This design was run with modified .lib files in place of the original ASAP7 PDK's. Gate delays, capacitances and power were changed (see the excerpt below), so these are not the results of the original ASAP7. The PDK's .lef, .gds and wire RC files are unchanged.

### src/rtl/ubx_uart_rx.sv
// 8N1 UART receiver feeding the UBX parser: two-flop line synchroniser, mid-bit
// sampling, single-cycle byte strobes, framing-error strobe and saturating count.
module ubx_uart_rx #(
    parameter int unsigned CLKS_PER_BIT = 868,
    parameter int unsigned ERR_CNT_W    = 16
) (
    input  logic                 i_uart_clk,
    input  logic                 i_uart_rst,
    input  logic                 i_uart_rxd,
    output logic [7:0]           o_data_tdata,
    output logic                 o_data_tvalid,
    output logic                 o_frame_error,
    output logic [ERR_CNT_W-1:0] o_err_cnt,
    output logic                 o_busy
);

    localparam int unsigned CNT_W = (CLKS_PER_BIT > 1) ? $clog2(CLKS_PER_BIT) : 1;
    localparam logic [CNT_W-1:0] CNT_LAST  = CNT_W'(CLKS_PER_BIT - 1);
    localparam logic [CNT_W-1:0] HALF_LAST = CNT_W'(CLKS_PER_BIT / 2 - 1);

    typedef enum logic [2:0] {
        S_IDLE,
        S_START,
        S_DATA,
        S_STOP,
        S_BREAK
    } state_t;

    state_t               state, state_nxt;
    logic                 sync1, rx_s;
    logic [CNT_W-1:0]     cnt, cnt_nxt;
    logic [2:0]           bit_idx, bit_idx_nxt;
    logic [7:0]           shreg, shreg_nxt;
    logic [7:0]           tdata_nxt;
    logic                 tvalid_nxt;
    logic                 ferr_nxt;
    logic [ERR_CNT_W-1:0] err_cnt_nxt;

    always_ff @(posedge i_uart_clk) begin
        if (i_uart_rst) begin
            sync1         <= 1'b1;
            rx_s          <= 1'b1;
            state         <= S_IDLE;
            cnt           <= '0;
            bit_idx       <= '0;
            shreg         <= '0;
            o_data_tdata  <= '0;
            o_data_tvalid <= 1'b0;
            o_frame_error <= 1'b0;
            o_err_cnt     <= '0;
        end else begin
            sync1         <= i_uart_rxd;
            rx_s          <= sync1;
            state         <= state_nxt;
            cnt           <= cnt_nxt;
            bit_idx       <= bit_idx_nxt;
            shreg         <= shreg_nxt;
            o_data_tdata  <= tdata_nxt;
            o_data_tvalid <= tvalid_nxt;
            o_frame_error <= ferr_nxt;
            o_err_cnt     <= err_cnt_nxt;
        end
    end

    always_comb begin
        state_nxt   = state;
        cnt_nxt     = cnt;
        bit_idx_nxt = bit_idx;
        shreg_nxt   = shreg;
        tdata_nxt   = o_data_tdata;
        tvalid_nxt  = 1'b0;
        ferr_nxt    = 1'b0;
        err_cnt_nxt = o_err_cnt;

        case (state)
            S_IDLE: begin
                if (!rx_s) begin
                    state_nxt = S_START;
                    cnt_nxt   = '0;
                end
            end
            S_START: begin
                // A line back high at mid-start-bit is a glitch, not a frame.
                if (cnt == HALF_LAST) begin
                    cnt_nxt = '0;
                    if (!rx_s) begin
                        state_nxt   = S_DATA;
                        bit_idx_nxt = '0;
                    end else begin
                        state_nxt = S_IDLE;
                    end
                end else begin
                    cnt_nxt = cnt + 1'b1;
                end
            end
            S_DATA: begin
                if (cnt == CNT_LAST) begin
                    cnt_nxt   = '0;
                    shreg_nxt = {rx_s, shreg[7:1]};
                    if (bit_idx == 3'd7) begin
                        state_nxt = S_STOP;
                    end else begin
                        bit_idx_nxt = bit_idx + 1'b1;
                    end
                end else begin
                    cnt_nxt = cnt + 1'b1;
                end
            end
            S_STOP: begin
                if (cnt == CNT_LAST) begin
                    cnt_nxt = '0;
                    if (rx_s) begin
                        tdata_nxt  = shreg;
                        tvalid_nxt = 1'b1;
                        state_nxt  = S_IDLE;
                    end else begin
                        ferr_nxt  = 1'b1;
                        state_nxt = S_BREAK;
                        if (o_err_cnt != '1) begin
                            err_cnt_nxt = o_err_cnt + 1'b1;
                        end
                    end
                end else begin
                    cnt_nxt = cnt + 1'b1;
                end
            end
            S_BREAK: begin
                // Hold here until the line recovers so a stuck-low line yields one error.
                if (rx_s) begin
                    state_nxt = S_IDLE;
                end
            end
            default: begin
                state_nxt = S_IDLE;
            end
        endcase
    end

    assign o_busy = (state != S_IDLE);

endmodule

### config.mk
export PLATFORM = asap7
export DESIGN_NAME = ubx_uart_rx
export DESIGN_NICKNAME = d
export VERILOG_FILES = /design/src/rtl/ubx_uart_rx.sv
export SDC_FILE = /design/constraint.sdc
export NUM_CORES = 1
export LEC_CHECK = 0
export BC_NLDM_LIB_FILES = /design/modified/asap7sc7p5t_AO_RVT_FF_nldm_211120.lib /design/modified/asap7sc7p5t_INVBUF_RVT_FF_nldm_220122.lib /design/modified/asap7sc7p5t_OA_RVT_FF_nldm_211120.lib /design/modified/asap7sc7p5t_SIMPLE_RVT_FF_nldm_211120.lib /design/modified/asap7sc7p5t_SEQ_RVT_FF_nldm_220123.lib
export CAP_MARGIN = 20
export CORE_ASPECT_RATIO = 1.1
export CORE_MARGIN = 1.5
export CORE_UTILIZATION = 65
export CORNER = BC
export DETAILED_ROUTE_END_ITERATION = 10
export DONT_BUFFER_PORTS = 1
export PLACE_DENSITY = 0.84
export SYNTH_ARGS = -nofsm -noshare
export SYNTH_HDL_FRONTEND = slang
export SYNTH_SLANG_ARGS = --single-unit
### constraint.sdc
# times in ps, capacitances in fF
create_clock -name i_uart_clk -period 530 [get_ports i_uart_clk]
set_input_delay 26.5 -clock i_uart_clk [delete_from_list [all_inputs] [get_ports i_uart_clk]]
set_output_delay 26.5 -clock i_uart_clk [all_outputs]
set_load 0.5 [all_outputs]
### asap7_excerpts/config.mk
# Some lines of asap7/config.mk
# A value set with ?= is a default, which the design's own settings replace.
export DONT_USE_CELLS          = *x1p*_ASAP7* *xp*_ASAP7*
export DONT_USE_CELLS          += SDF* ICG*
export IO_PLACER_H             ?= M4
export IO_PLACER_V             ?= M5
export MIN_ROUTING_LAYER       ?= M2
export MIN_CLK_ROUTING_LAYER   ?= M4
export MAX_ROUTING_LAYER       ?= M7
### asap7_excerpts/tech.lef
# Some lines of asap7/lef/asap7_tech_1x_201209.lef
LAYER M2
  TYPE ROUTING ;
  DIRECTION HORIZONTAL ;
  WIDTH 0.018 ;
  PITCH 0.045 0.036 ;
END M2
LAYER M3
  TYPE ROUTING ;
  DIRECTION VERTICAL ;
  PITCH 0.036 ;
  WIDTH 0.018 ;
END M3
LAYER M4
  TYPE ROUTING ;
  DIRECTION HORIZONTAL ;
  PITCH 0.048 ;
  WIDTH 0.024 ;
END M4
LAYER M5
  TYPE ROUTING ;
  DIRECTION VERTICAL ;
  PITCH 0.048 ;
  WIDTH 0.024 ;
END M5
LAYER M6
  TYPE ROUTING ;
  DIRECTION HORIZONTAL ;
  PITCH 0.064 ;
  WIDTH 0.032 ;
END M6
LAYER M7
  TYPE ROUTING ;
  DIRECTION VERTICAL ;
  PITCH 0.064 ;
  WIDTH 0.032 ;
  TYPE ROUTING ;
  DIRECTION VERTICAL ;
END M7
# Some lines of asap7/lef/asap7sc7p5t_28_R_1x_220121a.lef
SITE asap7sc7p5t
  CLASS CORE ;
  SIZE 0.054 BY 0.270 ;
END asap7sc7p5t
### asap7_excerpts/setRC.tcl
# Some lines of asap7/setRC.tcl
# Resistance in kohm and capacitance in fF, per um of wire. Final timing uses extracted values instead.
set_layer_rc -layer M2 -resistance 4.62311E-02 -capacitance 1.84542E-01
set_layer_rc -layer M3 -resistance 3.63251E-02 -capacitance 1.53955E-01
set_layer_rc -layer M4 -resistance 2.03083E-02 -capacitance 1.89434E-01
set_layer_rc -layer M5 -resistance 1.93005E-02 -capacitance 1.71593E-01
set_layer_rc -layer M6 -resistance 1.18619E-02 -capacitance 1.76146E-01
set_layer_rc -layer M7 -resistance 1.25311E-02 -capacitance 1.47030E-01
set_wire_rc -signal -resistance 3.23151E-02 -capacitance 1.73323E-01
set_wire_rc -clock -resistance 5.13971E-02 -capacitance 1.44549E-01
### asap7_excerpts/modified/cells.lib
/* modified .lib (not the original values) */
/* Excerpt of the modified library that the flow read. It holds, for a selection of cell families,
   the type with the most total area after synthesis of the first run. Some cells of the worst setup
   path after synthesis of the first run are included. Delay tables are given for some arcs of that
   path, cut to the rows and columns near its slews and loads. Where several tables fit an arc's
   edges, the slowest sets its delay; tables that set no delay on this path are left out. Further
   tables are examples, with their first few index points only. All files have the units and
   conditions of the first. Everything else is left out. */
/* /design/modified/asap7sc7p5t_AO_RVT_FF_nldm_211120.lib (modified) */
library (asap7sc7p5t_AO_RVT_FF_nldm_211120) {
  delay_model : table_lookup;
  capacitive_load_unit (1,ff);
  leakage_power_unit : "1pW";
  time_unit : "1ps";
  voltage_unit : "1V";
  input_threshold_pct_fall : 50;
  input_threshold_pct_rise : 50;
  nom_voltage : 0.77;
  output_threshold_pct_fall : 50;
  output_threshold_pct_rise : 50;
  slew_lower_threshold_pct_fall : 10;
  slew_lower_threshold_pct_rise : 10;
  slew_upper_threshold_pct_fall : 90;
  slew_upper_threshold_pct_rise : 90;
  lu_table_template (delay_template_7x7_x1) {
    variable_1 : input_net_transition;
    variable_2 : total_output_net_capacitance;
  }
  cell (AO21x1_ASAP7_75t_R) {
    area : 0.08748;
    leakage_power () {
      value : 104.979;
    }
    pin (Y) {
      direction : output;
      function : "(A1 * A2) + (B)";
      timing () {
        related_pin : "A1";
        timing_sense : positive_unate;
        timing_type : combinational;
        cell_rise (delay_template_7x7_x1) {
          index_1 ("5, 10, 20");
          index_2 ("0.72, 1.44");
          values ( \
            "16.8585, 19.9686", \
            "18.0589, 21.174", \
            "20.0464, 23.2185" \
          );
        }
      }
    }
    pin (A1) {
      direction : input;
      capacitance : 0.632408;
      rise_capacitance : 0.632408;
      fall_capacitance : 0.623829;
    }
    pin (A2) {
      direction : input;
      capacitance : 0.646856;
      rise_capacitance : 0.646856;
      fall_capacitance : 0.646681;
    }
    pin (B) {
      direction : input;
      capacitance : 0.647152;
      rise_capacitance : 0.639354;
      fall_capacitance : 0.647152;
    }
  }
}
/* /design/modified/asap7sc7p5t_INVBUF_RVT_FF_nldm_220122.lib (modified) */
library (asap7sc7p5t_INVBUF_RVT_FF_nldm_211120) {
  lu_table_template (delay_template_7x7_x1) {
    variable_1 : input_net_transition;
    variable_2 : total_output_net_capacitance;
  }
  power_lut_template (power_template_7x7_x1) {
    variable_1 : input_transition_time;
    variable_2 : total_output_net_capacitance;
  }
  cell (BUFx3_ASAP7_75t_R) {
    area : 0.08748;
    leakage_power () {
      value : 125.246;
    }
    pin (Y) {
      direction : output;
      function : "A";
    }
    pin (A) {
      direction : input;
      capacitance : 0.859956;
      rise_capacitance : 0.859774;
      fall_capacitance : 0.859956;
    }
  }
  cell (BUFx6f_ASAP7_75t_R) {
    area : 0.1458;
    pin (Y) {
      direction : output;
      function : "A";
      timing () {
        related_pin : "A";
        timing_sense : positive_unate;
        timing_type : combinational;
        cell_fall (delay_template_7x7_x1) {
          index_1 ("5, 10, 20, 40");
          index_2 ("2.88, 5.76, 11.52, 23.04");
          values ( \
            "15.6272, 17.8126, 21.4852, 28.0001", \
            "17.9092, 20.0787, 23.7783, 30.2801", \
            "22.0304, 24.2335, 27.8653, 34.3635", \
            "27.9453, 30.2706, 34.0708, 40.7092" \
          );
        }
      }
    }
    pin (A) {
      direction : input;
      capacitance : 1.65312;
      rise_capacitance : 1.65312;
      fall_capacitance : 1.64873;
    }
  }
  cell (INVx1_ASAP7_75t_R) {
    area : 0.04374;
    leakage_power () {
      value : 44.6842;
    }
    pin (Y) {
      direction : output;
      function : "!A";
      timing () {
        related_pin : "A";
        timing_sense : negative_unate;
        timing_type : combinational;
        cell_rise (delay_template_7x7_x1) {
          index_1 ("5, 10");
          index_2 ("0.72, 1.44");
          values ( \
            "4.7877, 6.60815", \
            "6.15016, 8.15834" \
          );
        }
      }
      internal_power () {
        related_pin : "A";
        rise_power (power_template_7x7_x1) {
          index_1 ("5, 10");
          index_2 ("0.72, 1.44, 2.88");
          values ( \
            "0.245099, 0.252429, 0.258444", \
            "0.235988, 0.2404, 0.244865" \
          );
        }
      }
    }
    pin (A) {
      direction : input;
      capacitance : 0.758925;
      rise_capacitance : 0.758883;
      fall_capacitance : 0.758925;
    }
  }
}
/* /design/modified/asap7sc7p5t_OA_RVT_FF_nldm_211120.lib (modified) */
library (asap7sc7p5t_OA_RVT_FF_nldm_211120) {
  lu_table_template (delay_template_7x7_x1) {
    variable_1 : input_net_transition;
    variable_2 : total_output_net_capacitance;
  }
  power_lut_template (power_template_7x7_x1) {
    variable_1 : input_transition_time;
    variable_2 : total_output_net_capacitance;
  }
  cell (OA211x2_ASAP7_75t_R) {
    area : 0.11664;
    leakage_power () {
      value : 86.7973;
    }
    pin (Y) {
      direction : output;
      function : "(A1 * B * C) + (A2 * B * C)";
      timing () {
        related_pin : "B";
        timing_sense : positive_unate;
        timing_type : combinational;
        when : "(A1 * !A2 * C)";
        cell_rise (delay_template_7x7_x1) {
          index_1 ("5, 10, 20");
          index_2 ("1.44, 2.88");
          values ( \
            "27.9794, 32.0026", \
            "29.4066, 33.4285", \
            "32.3957, 36.4183" \
          );
        }
      }
      internal_power () {
        related_pin : "C";
        when : "(!A1 * A2 * B)";
        rise_power (power_template_7x7_x1) {
          index_1 ("5, 10");
          index_2 ("1.44, 2.88");
          values ( \
            "0.203172, 0.208483", \
            "0.201288, 0.206419" \
          );
        }
      }
    }
    pin (A1) {
      direction : input;
      capacitance : 0.616929;
      rise_capacitance : 0.611768;
      fall_capacitance : 0.616929;
    }
    pin (A2) {
      direction : input;
      capacitance : 0.650278;
      rise_capacitance : 0.649876;
      fall_capacitance : 0.650278;
    }
    pin (B) {
      direction : input;
      capacitance : 0.498199;
      rise_capacitance : 0.498199;
      fall_capacitance : 0.490532;
    }
    pin (C) {
      direction : input;
      capacitance : 0.509878;
      rise_capacitance : 0.509878;
      fall_capacitance : 0.500622;
    }
  }
}
/* /design/modified/asap7sc7p5t_SIMPLE_RVT_FF_nldm_211120.lib (modified) */
library (asap7sc7p5t_SIMPLE_RVT_FF_nldm_250407) {
  lu_table_template (delay_template_7x7) {
    variable_1 : input_net_transition;
    variable_2 : total_output_net_capacitance;
  }
  cell (AND2x2_ASAP7_75t_R) {
    area : 0.08748;
    cell_leakage_power : 74.0255;
    leakage_power () {
      value : 74.0255;
    }
    pin (Y) {
      direction : output;
      function : "(A * B)";
      timing () {
        related_pin : "A";
        timing_sense : positive_unate;
        timing_type : combinational;
        cell_rise (delay_template_7x7) {
          index_1 ("5, 10");
          index_2 ("1.44, 2.88, 5.76");
          values ( \
            "13.9268, 16.3115, 20.4251", \
            "14.8564, 17.2388, 21.347" \
          );
        }
      }
    }
    pin (A) {
      direction : input;
      capacitance : 0.752151;
      rise_capacitance : 0.752151;
      fall_capacitance : 0.737134;
    }
    pin (B) {
      direction : input;
      capacitance : 0.767425;
      rise_capacitance : 0.766265;
      fall_capacitance : 0.767425;
    }
  }
  cell (NAND2x1_ASAP7_75t_R) {
    area : 0.08748;
    cell_leakage_power : 62.0694;
    leakage_power () {
      value : 62.0694;
    }
    pin (Y) {
      direction : output;
      function : "(!A) + (!B)";
      timing () {
        related_pin : "B";
        timing_sense : negative_unate;
        timing_type : combinational;
        cell_rise (delay_template_7x7) {
          index_1 ("5, 10, 20");
          index_2 ("0.72, 1.44, 2.88");
          values ( \
            "6.4165, 8.56145, 12.6455", \
            "8.03799, 10.2139, 14.3069", \
            "10.3476, 13.2252, 17.7827" \
          );
        }
      }
    }
    pin (A) {
      direction : input;
      capacitance : 1.06819;
      rise_capacitance : 1.06819;
      fall_capacitance : 1.03486;
    }
    pin (B) {
      direction : input;
      capacitance : 1.06974;
      rise_capacitance : 1.06815;
      fall_capacitance : 1.06974;
    }
  }
  cell (NOR2x1_ASAP7_75t_R) {
    area : 0.08748;
    cell_leakage_power : 60.5522;
    leakage_power () {
      value : 60.5522;
    }
    pin (Y) {
      direction : output;
      function : "(!A * !B)";
      timing () {
        related_pin : "A";
        timing_sense : negative_unate;
        timing_type : combinational;
        cell_rise (delay_template_7x7) {
          index_1 ("5, 10, 20");
          index_2 ("0.72, 1.44");
          values ( \
            "7.07036, 9.03887", \
            "8.34035, 10.3717", \
            "9.97651, 12.3984" \
          );
        }
      }
    }
    pin (A) {
      direction : input;
      capacitance : 1.3618;
      rise_capacitance : 1.31594;
      fall_capacitance : 1.3618;
    }
    pin (B) {
      direction : input;
      capacitance : 1.38024;
      rise_capacitance : 1.38024;
      fall_capacitance : 1.37779;
    }
  }
  cell (OR4x1_ASAP7_75t_R) {
    area : 0.10206;
    cell_leakage_power : 83.3139;
    leakage_power () {
      value : 83.3139;
    }
    pin (Y) {
      direction : output;
      function : "(A) + (B) + (C) + (D)";
    }
    pin (A) {
      direction : input;
      capacitance : 0.794885;
      rise_capacitance : 0.794885;
      fall_capacitance : 0.79301;
    }
    pin (B) {
      direction : input;
      capacitance : 0.74251;
      rise_capacitance : 0.728594;
      fall_capacitance : 0.74251;
    }
    pin (C) {
      direction : input;
      capacitance : 0.740924;
      rise_capacitance : 0.725596;
      fall_capacitance : 0.740924;
    }
    pin (D) {
      direction : input;
      capacitance : 0.762836;
      rise_capacitance : 0.746171;
      fall_capacitance : 0.762836;
    }
  }
  cell (OR5x1_ASAP7_75t_R) {
    area : 0.11664;
    pin (Y) {
      direction : output;
      function : "(A) + (B) + (C) + (D) + (E)";
      timing () {
        related_pin : "E";
        timing_sense : positive_unate;
        timing_type : combinational;
        cell_fall (delay_template_7x7) {
          index_1 ("10, 20");
          index_2 ("1.44, 2.88, 5.76");
          values ( \
            "31.2498, 35.7928, 43.2679", \
            "32.5318, 37.0685, 44.5325" \
          );
        }
      }
    }
    pin (A) {
      direction : input;
      capacitance : 0.686481;
      rise_capacitance : 0.686481;
      fall_capacitance : 0.684178;
    }
    pin (B) {
      direction : input;
      capacitance : 0.632198;
      rise_capacitance : 0.618412;
      fall_capacitance : 0.632198;
    }
    pin (C) {
      direction : input;
      capacitance : 0.629774;
      rise_capacitance : 0.615318;
      fall_capacitance : 0.629774;
    }
    pin (D) {
      direction : input;
      capacitance : 0.630265;
      rise_capacitance : 0.614686;
      fall_capacitance : 0.630265;
    }
    pin (E) {
      direction : input;
      capacitance : 0.679595;
      rise_capacitance : 0.663024;
      fall_capacitance : 0.679595;
    }
  }
  cell (XNOR2x2_ASAP7_75t_R) {
    area : 0.16038;
    cell_leakage_power : 158.996;
    leakage_power () {
      value : 158.996;
    }
    pin (Y) {
      direction : output;
      function : "(A * B) + (!A * !B)";
      timing () {
        related_pin : "A";
        timing_sense : non_unate;
        timing_type : combinational;
        cell_rise (delay_template_7x7) {
          index_1 ("5, 10, 20");
          index_2 ("1.44, 2.88");
          values ( \
            "27.9927, 31.0536", \
            "29.5524, 32.6207", \
            "32.2824, 35.3468" \
          );
        }
      }
    }
    pin (A) {
      direction : input;
      capacitance : 1.49349;
      rise_capacitance : 1.48465;
      fall_capacitance : 1.49349;
    }
    pin (B) {
      direction : input;
      capacitance : 1.39979;
      rise_capacitance : 1.39979;
      fall_capacitance : 1.26714;
    }
  }
}
/* /design/modified/asap7sc7p5t_SEQ_RVT_FF_nldm_220123.lib (modified) */
library (asap7sc7p5t_SEQ_RVT_FF_nldm_220123) {
  lu_table_template (delay_template_7x7) {
    variable_1 : input_net_transition;
    variable_2 : total_output_net_capacitance;
  }
  power_lut_template (passive_power_template_7x1) {
    variable_1 : input_transition_time;
  }
  cell (DFFHQNx1_ASAP7_75t_R) {
    area : 0.2916;
    leakage_power () {
      value : 116.037;
    }
    pin (QN) {
      direction : output;
      function : "IQN";
      timing () {
        related_pin : "CLK";
        timing_sense : non_unate;
        timing_type : rising_edge;
        cell_rise (delay_template_7x7) {
          index_1 ("5, 10");
          index_2 ("5.76, 11.52");
          values ( \
            "65.5949, 85.8619", \
            "67.5758, 87.8595" \
          );
        }
      }
    }
    pin (CLK) {
      direction : input;
      capacitance : 0.54811;
      rise_capacitance : 0.543321;
      fall_capacitance : 0.54811;
      internal_power () {
        when : "(!D * !QN)";
        fall_power (passive_power_template_7x1) {
          index_1 ("5, 10");
          values ( \
            "0.656944, 0.651641" \
          );
        }
      }
    }
    pin (D) {
      direction : input;
      capacitance : 0.652417;
      rise_capacitance : 0.652417;
      fall_capacitance : 0.650219;
    }
    ff (IQN,IQNN) {
      clocked_on : "CLK";
      next_state : "!D";
    }
  }
}
The following results are with the modified .lib, not the original.
* The excerpt's cells in the synthesized netlist of the first run
Cells by type:
- DFFHQNx1 | number 52, area of all instances 15.163 sq um
- OA211x2 | number 22, area of all instances 2.566 sq um
- INVx1 | number 52, area of all instances 2.274 sq um
- NAND2x1 | number 22, area of all instances 1.925 sq um
- OR4x1 | number 14, area of all instances 1.429 sq um
- NOR2x1 | number 16, area of all instances 1.400 sq um
- AND2x2 | number 13, area of all instances 1.137 sq um
- XNOR2x2 | number 6, area of all instances 0.962 sq um
- OR5x1 | number 8, area of all instances 0.933 sq um
- AO21x1 | number 10, area of all instances 0.875 sq um
- BUFx3 | number 8, area of all instances 0.700 sq um
- BUFx6f | number 2, area of all instances 0.292 sq um
- other types (19) | number 91, area of all instances 9.958 sq um
- total | number 316, area of all instances 39.614 sq um

* Cell delays on the worst setup path before layout of the first run
OpenSTA, ideal clock, no wires.
Start of the path: path type flip-flop to flip-flop, launch clock arrival 0.0 ps
Arc by arc:
- DFFHQNx1 | pins CLK -> QN, edges rise -> rise, input slew 0.0 ps, fanout 5, load 5.80 fF, arc delay 63.8 ps
- NAND2x2 | pins A -> Y, edges rise -> fall, input slew 53.6 ps, fanout 2, load 1.31 fF, arc delay 9.2 ps
- OR5x1 | pins E -> Y, edges fall -> fall, input slew 13.5 ps, fanout 1, load 1.65 fF, arc delay 32.4 ps
- BUFx6f | pins A -> Y, edges fall -> fall, input slew 14.9 ps, fanout 9, load 9.28 fF, arc delay 24.3 ps
- OR3x1 | pins A -> Y, edges fall -> fall, input slew 15.3 ps, fanout 1, load 0.86 fF, arc delay 18.7 ps
- BUFx3 | pins A -> Y, edges fall -> fall, input slew 8.2 ps, fanout 7, load 7.77 fF, arc delay 25.7 ps
- BUFx4f | pins A -> Y, edges fall -> fall, input slew 21.4 ps, fanout 10, load 7.34 fF, arc delay 28.3 ps
- NAND2x1 | pins B -> Y, edges fall -> rise, input slew 17.1 ps, fanout 1, load 0.50 fF, arc delay 8.9 ps
- OA211x2 | pins B -> Y, edges rise -> rise, input slew 14.3 ps, fanout 1, load 0.65 fF, arc delay 28.5 ps
End of the path: data arrival time 239.7 ps, required time 510.8 ps, setup slack 271.1 ps

The following results are with the modified .lib, not the original.
==> results of run 1 <==
-- per-layer routing --
| layer | vias to the layer above | GRT usage | share of wire |
|---|---|---|---|
| M7 | - | 0 | 0 |
| M4 | 21 | 0.01813 | 0.076 |
| M5 | 0 | 0.01535 | 0.027 |
| M2 | 1412 | 0.1566 | 0.41 |
| M1 | 1069 | - | - |
| M6 | 0 | 0 | 0 |
| M3 | 128 | 0.1315 | 0.48 |
-- through the flow --
stage               cells  power (mW)
CTS                   369      0.2635
finish                369      0.2626
global route          369      0.2689
detailed placement    355      0.1884
floorplan             316      0.1890
global placement      355      0.1880
-- worst max-delay path by stage --
stage,start,to,slack [ps],cells past startpoint
2_1_floorplan,cnt[2],shreg[6],271,8
4_1_cts,o_err_cnt[0],o_err_cnt[8],242,5
5_1_grt,o_err_cnt[0],o_err_cnt[8],236,5
3_3_place_gp,o_err_cnt[0],o_err_cnt[8],254,5
3_5_place_dp,o_err_cnt[0],o_err_cnt[8],250,5
6_report,o_err_cnt[0],o_err_cnt[8],241,5
-- placed cells by master, fill, tap and decap left out --
| master | count |
|---|---|
| OR3x1 | 15 |
| AOI21x1 | 2 |
| NOR3x1 | 5 |
| XNOR2x2 | 6 |
| AND4x1 | 4 |
| BUFx6f | 1 |
| NAND2x2 | 1 |
| OR2x2 | 10 |
| AO31x2 | 3 |
| OAI22x1 | 1 |
| AND2x2 | 13 |
| INVx1 | 52 |
| OA31x2 | 2 |
| INVx3 | 1 |
| OA211x2 | 22 |
| XOR2x2 | 2 |
| DFFHQNx1 | 52 |
| NAND2x1 | 22 |
| AO21x1 | 10 |
| OAI21x1 | 6 |
| NAND3x1 | 1 |
| INVx4 | 1 |
| AND3x1 | 13 |
| AND5x1 | 8 |
| OR4x1 | 14 |
| BUFx2 | 11 |
| NOR2x1 | 16 |
| AO32x1 | 2 |
| OR3x2 | 1 |
| OR5x1 | 8 |
| OA21x2 | 6 |
-- critical path, delay by kind of cell (launching register included) --
kind            cells  cell delay, ps
flops               1              73
compound gates      2              72
simple gates        3             130
-- kinds of logic after synthesis --
logic type | Yosys count
buf+inv | 71
simple gates | 131
flops | 52
xor+xnor | 8
compound gates | 54
-- power by group through the flow --
| stage | Sequential, mW | Combinational, mW | Clock (mW) |
|---|---|---|---|
| 2_1_floorplan | 0.146 | 0.0434 | 0 |
| 3_3_place_gp | 0.149 | 0.0390 | 0 |
| 3_5_place_dp | 0.149 | 0.0393 | 0 |
| 4_1_cts | 0.145 | 0.0412 | 0.0777 |
| 5_1_grt | 0.145 | 0.0427 | 0.0811 |
| 6_report | 0.145 | 0.0412 | 0.0768 |
-- state kept, by name (all words and copies together) (netlist names) --
register       flops
o_frame_error      1
rx_s               1
state              3
o_err_cnt         16
cnt               10
sync1              1
o_data_tvalid      1
o_data_tdata       8
shreg              8
bit_idx            3
-- area by class of cell --
cell class,count,share of cell area
sequential,52,0.3724
clock inverter,2,0.003938
inverter,52,0.05585
tap,58,0.04153
clock buffer,6,0.01253
timing repair buffer,6,0.01074
multi-input combinational,193,0.5030
-- repair_timing --
item,4_1_cts,5_1_grt
hold buffers,6,0
resized for setup,0,0
hold endpoints to repair,11,0
setup buffers,0,0
==> flow_metrics.env, run 1 <==
export IMPL_syn_instance_count=316
export IMPL_num_vias=2630
export IMPL_cts_sinks=52
export IMPL_p_switching_mw=0.07933
export IMPL_h_tree_depth=2
export IMPL_period_share=0.5450
export IMPL_clock_latency_ps=62
export IMPL_worstRegToRegCells=5
export IMPL_ioPinCount=30
export IMPL_crit_chain="OR4x1 > OR3x1 > NOR2x1 > OA31x2 > OA21x2"
export IMPL_grt_pass1_wl_mm=1.061
export IMPL_crit_arrival_ps=337
export IMPL_worst_r2r_endpoint="o_err_cnt[8]"
export IMPL_final_area_um2=40.72
export IMPL_slew_violations=0
export IMPL_multi_input_area_um2=20.48
export IMPL_grtUsageTotal=0.06639
export IMPL_pre_cts_ws_ps=250.3
export IMPL_setup_ws_ps=241.2
export IMPL_place_congestion=0.5396
export IMPL_min_to="sync1"
export IMPL_synth_compound_area_frac=0.1642
export IMPL_synth_flop_cell="DFFHQNx1"
export IMPL_outcome="finished, final reports clean"
export IMPL_die_y_um=11.19
export IMPL_fin_util=0.7030
export IMPL_clock_root_buffer="BUFx2"
export IMPL_r2r_start="o_err_cnt[0]"
export IMPL_totalWireLength_um=620
export IMPL_seq_area_um2=15.16
export IMPL_wl_m2_um=255
export IMPL_yosysTopAreaCellShare=0.3828
export IMPL_nets=313
export IMPL_dieWidth_um=10.44
export IMPL_clock_power_share=0.292
export IMPL_yosysWarningCount=1
export IMPL_synthesis_nets=319
export IMPL_design_core_area_um2=57.93
export IMPL_drive_gt1_frac=0.2572
export IMPL_critical_path_required_ps=578
export IMPL_synth_common_cells="DFFHQNx1, INVx1, NAND2x1, OA211x2, NOR2x1"
export IMPL_slew_headroom=0.3488
export IMPL_initial_core_util=0.6839
export IMPL_cp_max_fo=13
export IMPL_min_from="i_uart_rxd"
export IMPL_m4WireLength_um=47
export IMPL_finalHoldViolations=0
export IMPL_synthAdderAreaFrac=0
export IMPL_setup_viol=0
export IMPL_synth_xor_area_share=0.03239
export IMPL_antennaDiodeCount=0
export IMPL_ys_seq_area_frac=0.3828
export IMPL_cts_buffer_depth=2
export IMPL_syn_area_per_cell_um2=0.1254
export IMPL_synth_simple_area_share=0.3206
export IMPL_drv_cap=0
export IMPL_grt_max_degree=42
export IMPL_dpl_cell_area_um2=39.61
export IMPL_viasPerCell=7.127
export IMPL_ys_seq_elements=52
export IMPL_route_detailed_drc=0
export IMPL_leakagePower_nw=23.20
export IMPL_tns_ps=0
export IMPL_fillers=302
export IMPL_holdPathStages=4
export IMPL_numCtsBuffers=5
export IMPL_critPathMaxStageDelay_ps=73
export IMPL_clk_pin_slew_ps=48
export IMPL_cp_end_kind="flop"
export IMPL_peakVddDrop_uv=2116
export IMPL_slowest_stage="DFFHQNx1"
export IMPL_drt_iter0_markers=83
export IMPL_m3_length_um=299
export IMPL_cts_tree="built"
export IMPL_crit_path_start_kind="flop"
export IMPL_drtPass1Iterations=4
export IMPL_synth_area_top_cells="DFFHQNx1, OA211x2, INVx1"
export IMPL_synth_area_um2=39.61
export IMPL_rows=29
export IMPL_synth_comb_area_leader="simple AND/OR/NAND/NOR gates"
export IMPL_detail_route_antenna_nets=0
export IMPL_max_freq_mhz=3462
export IMPL_worst_slew_pin_slew_ps=208.4
export IMPL_fin_hold_ws_ps=5.827
export IMPL_routedWlPerCell_um=1.680
export IMPL_numPortBuffers=0
export IMPL_pwr_share_comb=0.157
export IMPL_grt_pass1_vias=2376
export IMPL_area_growth_pct=2.797
export IMPL_clock_skew_ps=6.397
export IMPL_dp_hpwl_um=451.5
export IMPL_r2r_slack_ps=241
export IMPL_gr_total_overflow=0
export IMPL_power_frac_seq=0.551
export IMPL_dieArea_um2=116.8
export IMPL_swShare=0.3021
export IMPL_fin_crit_ps=288.8
export IMPL_hold_class="input port to flop"
export IMPL_powerDensity_mw_per_mm2=6449
export IMPL_crit_type="flop to flop"
export IMPL_intPower_mw=0.1833
export IMPL_synth_cell_types=31
export IMPL_synth_async_reset_ratio=0
export IMPL_rsz0062_at_grt="no"
export IMPL_yosysTopAreaCell="DFFHQNx1"
Power figures use the tool's default switching activity.
==> run 2, diff against run 1 <==
- CORE_UTILIZATION: 65 -> 63
- PLACE_DENSITY: 0.84 -> 0.81
- clock period: 530 -> 268 ps (I/O delays scaled with it)
The following results are with the modified .lib, not the original.
==> run 2 against run 1 <==
Flip-flop and latch count unchanged. Sequential share of layout area fell by 1.4 points. Worst setup slack lost 230 ps. Maximum frequency is 11% higher. Global-route usage rose by 0.14 points. Die area rose by 2.3%. Combinational power rose by 130%. Total power up 94%. Register-to-register slack got worse by 230 ps. Critical path type unchanged. Critical endpoint is now o_err_cnt[3]. Largest cell class unchanged. Highest routed layer unchanged.
==> flow_metrics.env, run 2 (synthesis gave the netlist of run 1 again) <==
export IMPL_outcome="finished, final reports clean"
export IMPL_drt_iter0_markers=87
export IMPL_grt_pass1_wl_mm=1.088
export IMPL_finalHoldViolations=0
export IMPL_min_from="i_uart_rst"
export IMPL_numCtsBuffers=5
export IMPL_fin_hold_ws_ps=0.7996
export IMPL_setup_ws_ps=6.815
export IMPL_max_freq_mhz=3829
export IMPL_crit_path_start_kind="flop"
export IMPL_period_share=0.9746
export IMPL_fin_crit_ps=261.2
export IMPL_totalWireLength_um=632
export IMPL_crit_type="flop to flop"
export IMPL_drtPass1Iterations=4
export IMPL_dieArea_um2=119.5
export IMPL_ioPinCount=30
export IMPL_clk_pin_slew_ps=47
export IMPL_numPortBuffers=0
export IMPL_worstRegToRegCells=6
export IMPL_layout_commonest_cell="INVx1"
export IMPL_slew_violations=0
export IMPL_peakVddDrop_uv=3392
export IMPL_tns_ps=0
export IMPL_clock_root_buffer="BUFx2"
export IMPL_intPower_mw=0.3553
export IMPL_critical_path_required_ps=315
export IMPL_min_to="o_err_cnt[5]"
export IMPL_slew_headroom=0.6610
export IMPL_route_detailed_drc=0
export IMPL_crit_arrival_ps=308
export IMPL_num_vias=2689
export IMPL_slowest_stage="DFFHQNx2"
export IMPL_r2r_slack_ps=7
export IMPL_holdPathStages=3
export IMPL_hold_class="input port to flop"
export IMPL_power_frac_seq=0.552
export IMPL_leakagePower_nw=25.52
export IMPL_setup_viol=0
export IMPL_drv_cap=0
export IMPL_drive_gt1_frac=0.3009
export IMPL_final_cell_mix="INVx1, DFFHQNx1, NAND2x1, OA211x2"
export IMPL_worst_r2r_endpoint="o_err_cnt[3]"
export IMPL_rows=30
export IMPL_swShare=0.3042
export IMPL_regMostFlops="o_err_cnt"
export IMPL_antennaDiodeCount=0
export IMPL_grt_pass1_vias=2554
export IMPL_crit_chain="INVx1 > OR5x1 > NOR3x1 > BUFx3 > AND5x1 > AO21x1"
export IMPL_initial_core_util=0.6516
export IMPL_critPathMaxStageDelay_ps=72
export IMPL_cp_max_fo=9
export IMPL_gr_total_overflow=0
export IMPL_largest_reg_flops=16
export IMPL_area_growth_pct=7.029
export IMPL_clock_power_share=0.259
export IMPL_clock_latency_ps=61
export IMPL_h_tree_depth=2
export IMPL_cts_buffer_depth=2
export IMPL_pwr_share_comb=0.190
export IMPL_dieWidth_um=10.56
export IMPL_pre_cts_ws_ps=5.556
export IMPL_clock_skew_ps=6.189
export IMPL_design_core_area_um2=60.80
export IMPL_cts_setup_buffers=0
export IMPL_placed_cells=375
export IMPL_rsz0062_at_grt="no"
export IMPL_dp_hpwl_um=465.2
export IMPL_top_regs="o_err_cnt (16), cnt (10)"
export IMPL_viasPerCell=6.913
export IMPL_p_switching_mw=0.1553
export IMPL_place_congestion=0.5333
export IMPL_cts_sinks=52
export IMPL_die_y_um=11.32
export IMPL_final_cells=389
export IMPL_cp_end_kind="flop"
export IMPL_grtUsageTotal=0.06778
export IMPL_powerDensity_mw_per_mm2=12040
export IMPL_cts_tree="built"
export IMPL_worst_slew_pin_slew_ps=108.5
export IMPL_r2r_start="cnt[7]"
export IMPL_detail_route_antenna_nets=0
export IMPL_grt_max_degree=25
export IMPL_routedWlPerCell_um=1.625
export IMPL_power_mw=0.5107
export IMPL_nets=332
run 2: cell types whose count changed in the layout (fill, tap and decap cells not counted), sizes merged:
cell	previous run	this run
BUF	12	30
run 2: per-layer routing:
layer,global-route usage,wire (um),part of all wire
M7,0,0,0
M3,0.1396,301,0.48
M6,0,0,0
M2,0.1487,248,0.39
M5,0.01919,19,0.030
M4,0.02097,62,0.098
run 2: how the worst max path moves through the flow:
stage	cells after the start	slack [ps]	startpoint	end
CTS	6	4	cnt[7]	o_err_cnt[3]
global placement	5	9	cnt[7]	cnt[1]
global route	6	2	cnt[7]	o_err_cnt[3]
floorplan	8	9	cnt[2]	shreg[6]
detailed placement	5	6	cnt[7]	cnt[1]
finish	6	7	cnt[7]	o_err_cnt[3]
run 2: stage by stage:
| step | instance area (um2) | utilization |
|---|---|---|
| after floorplan | 39.61 | - |
| after global placement | 41.36 | 0.6803 |
| after detailed placement | 41.36 | 0.6803 |
| after CTS | 42.38 | 0.6971 |
| after global routing | 42.40 | 0.6974 |
| final | 42.40 | 0.6974 |
run 2: repair_timing:
| action | in CTS | in global routing |
|---|---|---|
| endpoints found under the hold margin | 19 | 0 |
| resized for setup | 0 | 1 |
| endpoints found under the setup margin | 0 | 4 |
| hold buffers | 7 | 0 |
run 2: critical path, delay by kind of cell (launching register included):
kind	cells	cell delay, ps
AO/OA/AOI/OAI	1	17
buffers and inverters	2	47
flip-flops	1	72
AND/OR/NAND/NOR	3	110
run 2: cell type report:
| cell class | instances | area (um2) |
|---|---|---|
| flip-flops and latches | 52 | 15.18 |
| well taps | 60 | 1.750 |
| fillers | 335 | 18.40 |
| multi-input cells | 193 | 20.48 |
| repair buffers | 25 | 2.202 |
| clock inverters | 2 | 0.1458 |
| inverters | 52 | 2.274 |
| clock buffers | 5 | 0.3645 |
run 2: power by group through the flow:
stage	sequential, mW	combinational, mW	clock (mW)
after detailed placement	0.291	0.0927	0
after floorplan	0.288	0.0858	0
after CTS	0.282	0.0969	0.134
final	0.282	0.0968	0.132
after global routing	0.283	0.101	0.141
after global placement	0.291	0.0920	0
==> run 3, diff against run 2 <==
- CORE_UTILIZATION: 63 -> 40
- CTS_BUF_LIST: not set -> BUFx8_ASAP7_75t_R BUFx16f_ASAP7_75t_R
- PLACE_DENSITY: 0.81 -> not set
- SKIP_LAST_GASP: not set -> 1
The following results are with the modified .lib, not the original.
==> run 3 against run 2 <==
Worst setup slack improved by 4.2 ps. First-iteration DRC count shrank 26%. Critical endpoint is now o_err_cnt[6]. Via count rose by 1.5%. Wire length grew 13%. The run now ends with hold timing unresolved. Count of clock-buffer cells in the layout is 2 higher. Clock skew decreased by 2.4 ps. Clock power increased by 77%.
==> flow_metrics.env, run 3 (synthesis gave the netlist of run 1 again) <==
export IMPL_final_cells=404
export IMPL_ioPinCount=30
export IMPL_area_growth_pct=9.753
export IMPL_gr_total_overflow=0
export IMPL_detail_route_antenna_nets=0
export IMPL_antennaDiodeCount=0
export IMPL_h_tree_depth=2
export IMPL_nets=330
export IMPL_viasPerCell=6.752
export IMPL_max_freq_mhz=3892
export IMPL_initial_core_util=0.4086
export IMPL_period_share=0.9588
export IMPL_crit_arrival_ps=300
export IMPL_dp_hpwl_um=497.1
export IMPL_grt_max_degree=18
export IMPL_cts_buffer_depth=2
export IMPL_clock_latency_ps=54
export IMPL_critical_path_required_ps=311
export IMPL_worst_r2r_endpoint="o_err_cnt[6]"
export IMPL_dieWidth_um=12.49
export IMPL_clock_skew_ps=3.799
export IMPL_crit_path_start_kind="flop"
export IMPL_cts_tree="built"
export IMPL_placed_cells=390
export IMPL_finalHoldViolations=1
export IMPL_drt_iter0_markers=64
export IMPL_min_from="i_uart_rst"
export IMPL_slew_violations=0
export IMPL_rows=38
export IMPL_place_congestion=0.5472
export IMPL_grt_pass1_wl_mm=1.178
export IMPL_leakagePower_nw=26.12
export IMPL_routedWlPerCell_um=1.765
export IMPL_numPortBuffers=0
export IMPL_drtPass1Iterations=3
export IMPL_violations="hold timing"
export IMPL_fillers=519
export IMPL_crit_start="cnt[1]"
export IMPL_rsz0062_at_grt="no"
export IMPL_powerDensity_mw_per_mm2=14010
export IMPL_slew_headroom=0.7081
export IMPL_peakVddDrop_uv=3892
export IMPL_design_core_area_um2=96.96
export IMPL_fin_hold_ws_ps=-1.100
export IMPL_r2r_slack_ps=11
export IMPL_outcome="finished with violations"
export IMPL_cts_setup_buffers=0
export IMPL_regMostFlops="o_err_cnt"
export IMPL_num_vias=2728
export IMPL_final_cell_mix="INVx1, DFFHQNx1, NAND2x1, OA211x2, NOR2x1"
export IMPL_setup_viol=0
export IMPL_tns_ps=0
export IMPL_numCtsBuffers=5
export IMPL_worstRegToRegCells=4
export IMPL_drv_cap=0
export IMPL_r2r_start="cnt[1]"
export IMPL_clock_root_buffer="BUFx8"
export IMPL_cts_sinks=52
export IMPL_dieArea_um2=167.8
export IMPL_largest_reg_flops=16
export IMPL_cp_max_fo=13
export IMPL_die_y_um=13.44
export IMPL_clk_pin_slew_ps=20
export IMPL_top_regs="o_err_cnt (16), cnt (10)"
export IMPL_crit_type="flop to flop"
export IMPL_cp_end_kind="flop"
export IMPL_hold_class="input port to flop"
export IMPL_totalWireLength_um=713
export IMPL_fin_crit_ps=256.9
export IMPL_route_detailed_drc=0
export IMPL_worst_slew_pin_slew_ps=93.41
export IMPL_grt_pass1_vias=2495
export IMPL_grtUsageTotal=0.05344
export IMPL_drive_gt1_frac=0.2957
export IMPL_worstSetupEndpoint="o_err_cnt[6]"
## run 3: cell types whose count changed in the layout (fill, tap and decap cells not counted), sizes merged
cell / change
INV: -1
## run 3: worst min path at each step
stage / slack [ps] / end / cells after the start
6_report: -1 / bit_idx[2] / 3
4_1_cts: 0.3 / bit_idx[2] / 3
3_5_place_dp: 9 / o_err_cnt[15] / 1
2_1_floorplan: 14 / sync1 / 1
5_1_grt: 4 / sync1 / 4
3_3_place_gp: 9 / o_err_cnt[15] / 1
## run 3: cell type report
class	instances	area [um2]	area share
multi-input cells	193	20.48	0.4712
clock buffers	7	1.225	0.02817
inverters	52	2.274	0.05231
well taps	76	2.216	0.05097
flip-flops and latches	52	15.16	0.3488
repair buffers	23	2.041	0.04695
clock inverters	1	0.07290	0.001677
## run 3: repair_timing
item | in CTS | in global routing
hold endpoints to repair | 11 | 0
resized for setup | 0 | 0
hold buffers | 6 | 0
## run 3: layer usage
| layer | vias to the layer above | routed length, um | track usage | part of all wire |
|---|---|---|---|---|
| M7 | - | 0 | 0 | 0 |
| M6 | 0 | 0 | 0 | 0 |
| M5 | 0 | 22 | 0.01610 | 0.031 |
| M4 | 26 | 51 | 0.01742 | 0.072 |
| M3 | 115 | 331 | 0.1024 | 0.46 |
| M2 | 1484 | 307 | 0.1251 | 0.43 |
| M1 | 1103 | - | - | - |
## run 3: metrics by stage
stage               worst slack [ps]  instance area (um2)  power (mW)    util  hold slack [ps]
floorplan                      9.134                39.61      0.3737       -            13.99
global placement               13.01                41.74      0.3825  0.4305            9.047
detailed placement             10.49                41.74      0.3817  0.4305            9.202
CTS                            11.99                43.48      0.6123  0.4484           0.2528
global route                   6.489                43.48      0.6257  0.4484            3.688
finish                         11.05                43.48      0.6090  0.4484           -1.100
## run 3: critical path: stages, from the launching register on
cell and delay, ps:
DFFHQNx1 66, OR5x1 57, NOR3x1 56, AND3x1 34
OA211x2 30
## run 3: where the power goes
group	internal, mW	total (mW)	switching, mW	leakage, nW
Clock	0.128	0.233	0.105	1.09
Sequential	0.270	0.282	0.0111	6.56
Combinational	0.0465	0.0940	0.0475	18.5
Total	0.445	0.609	0.164	26.1
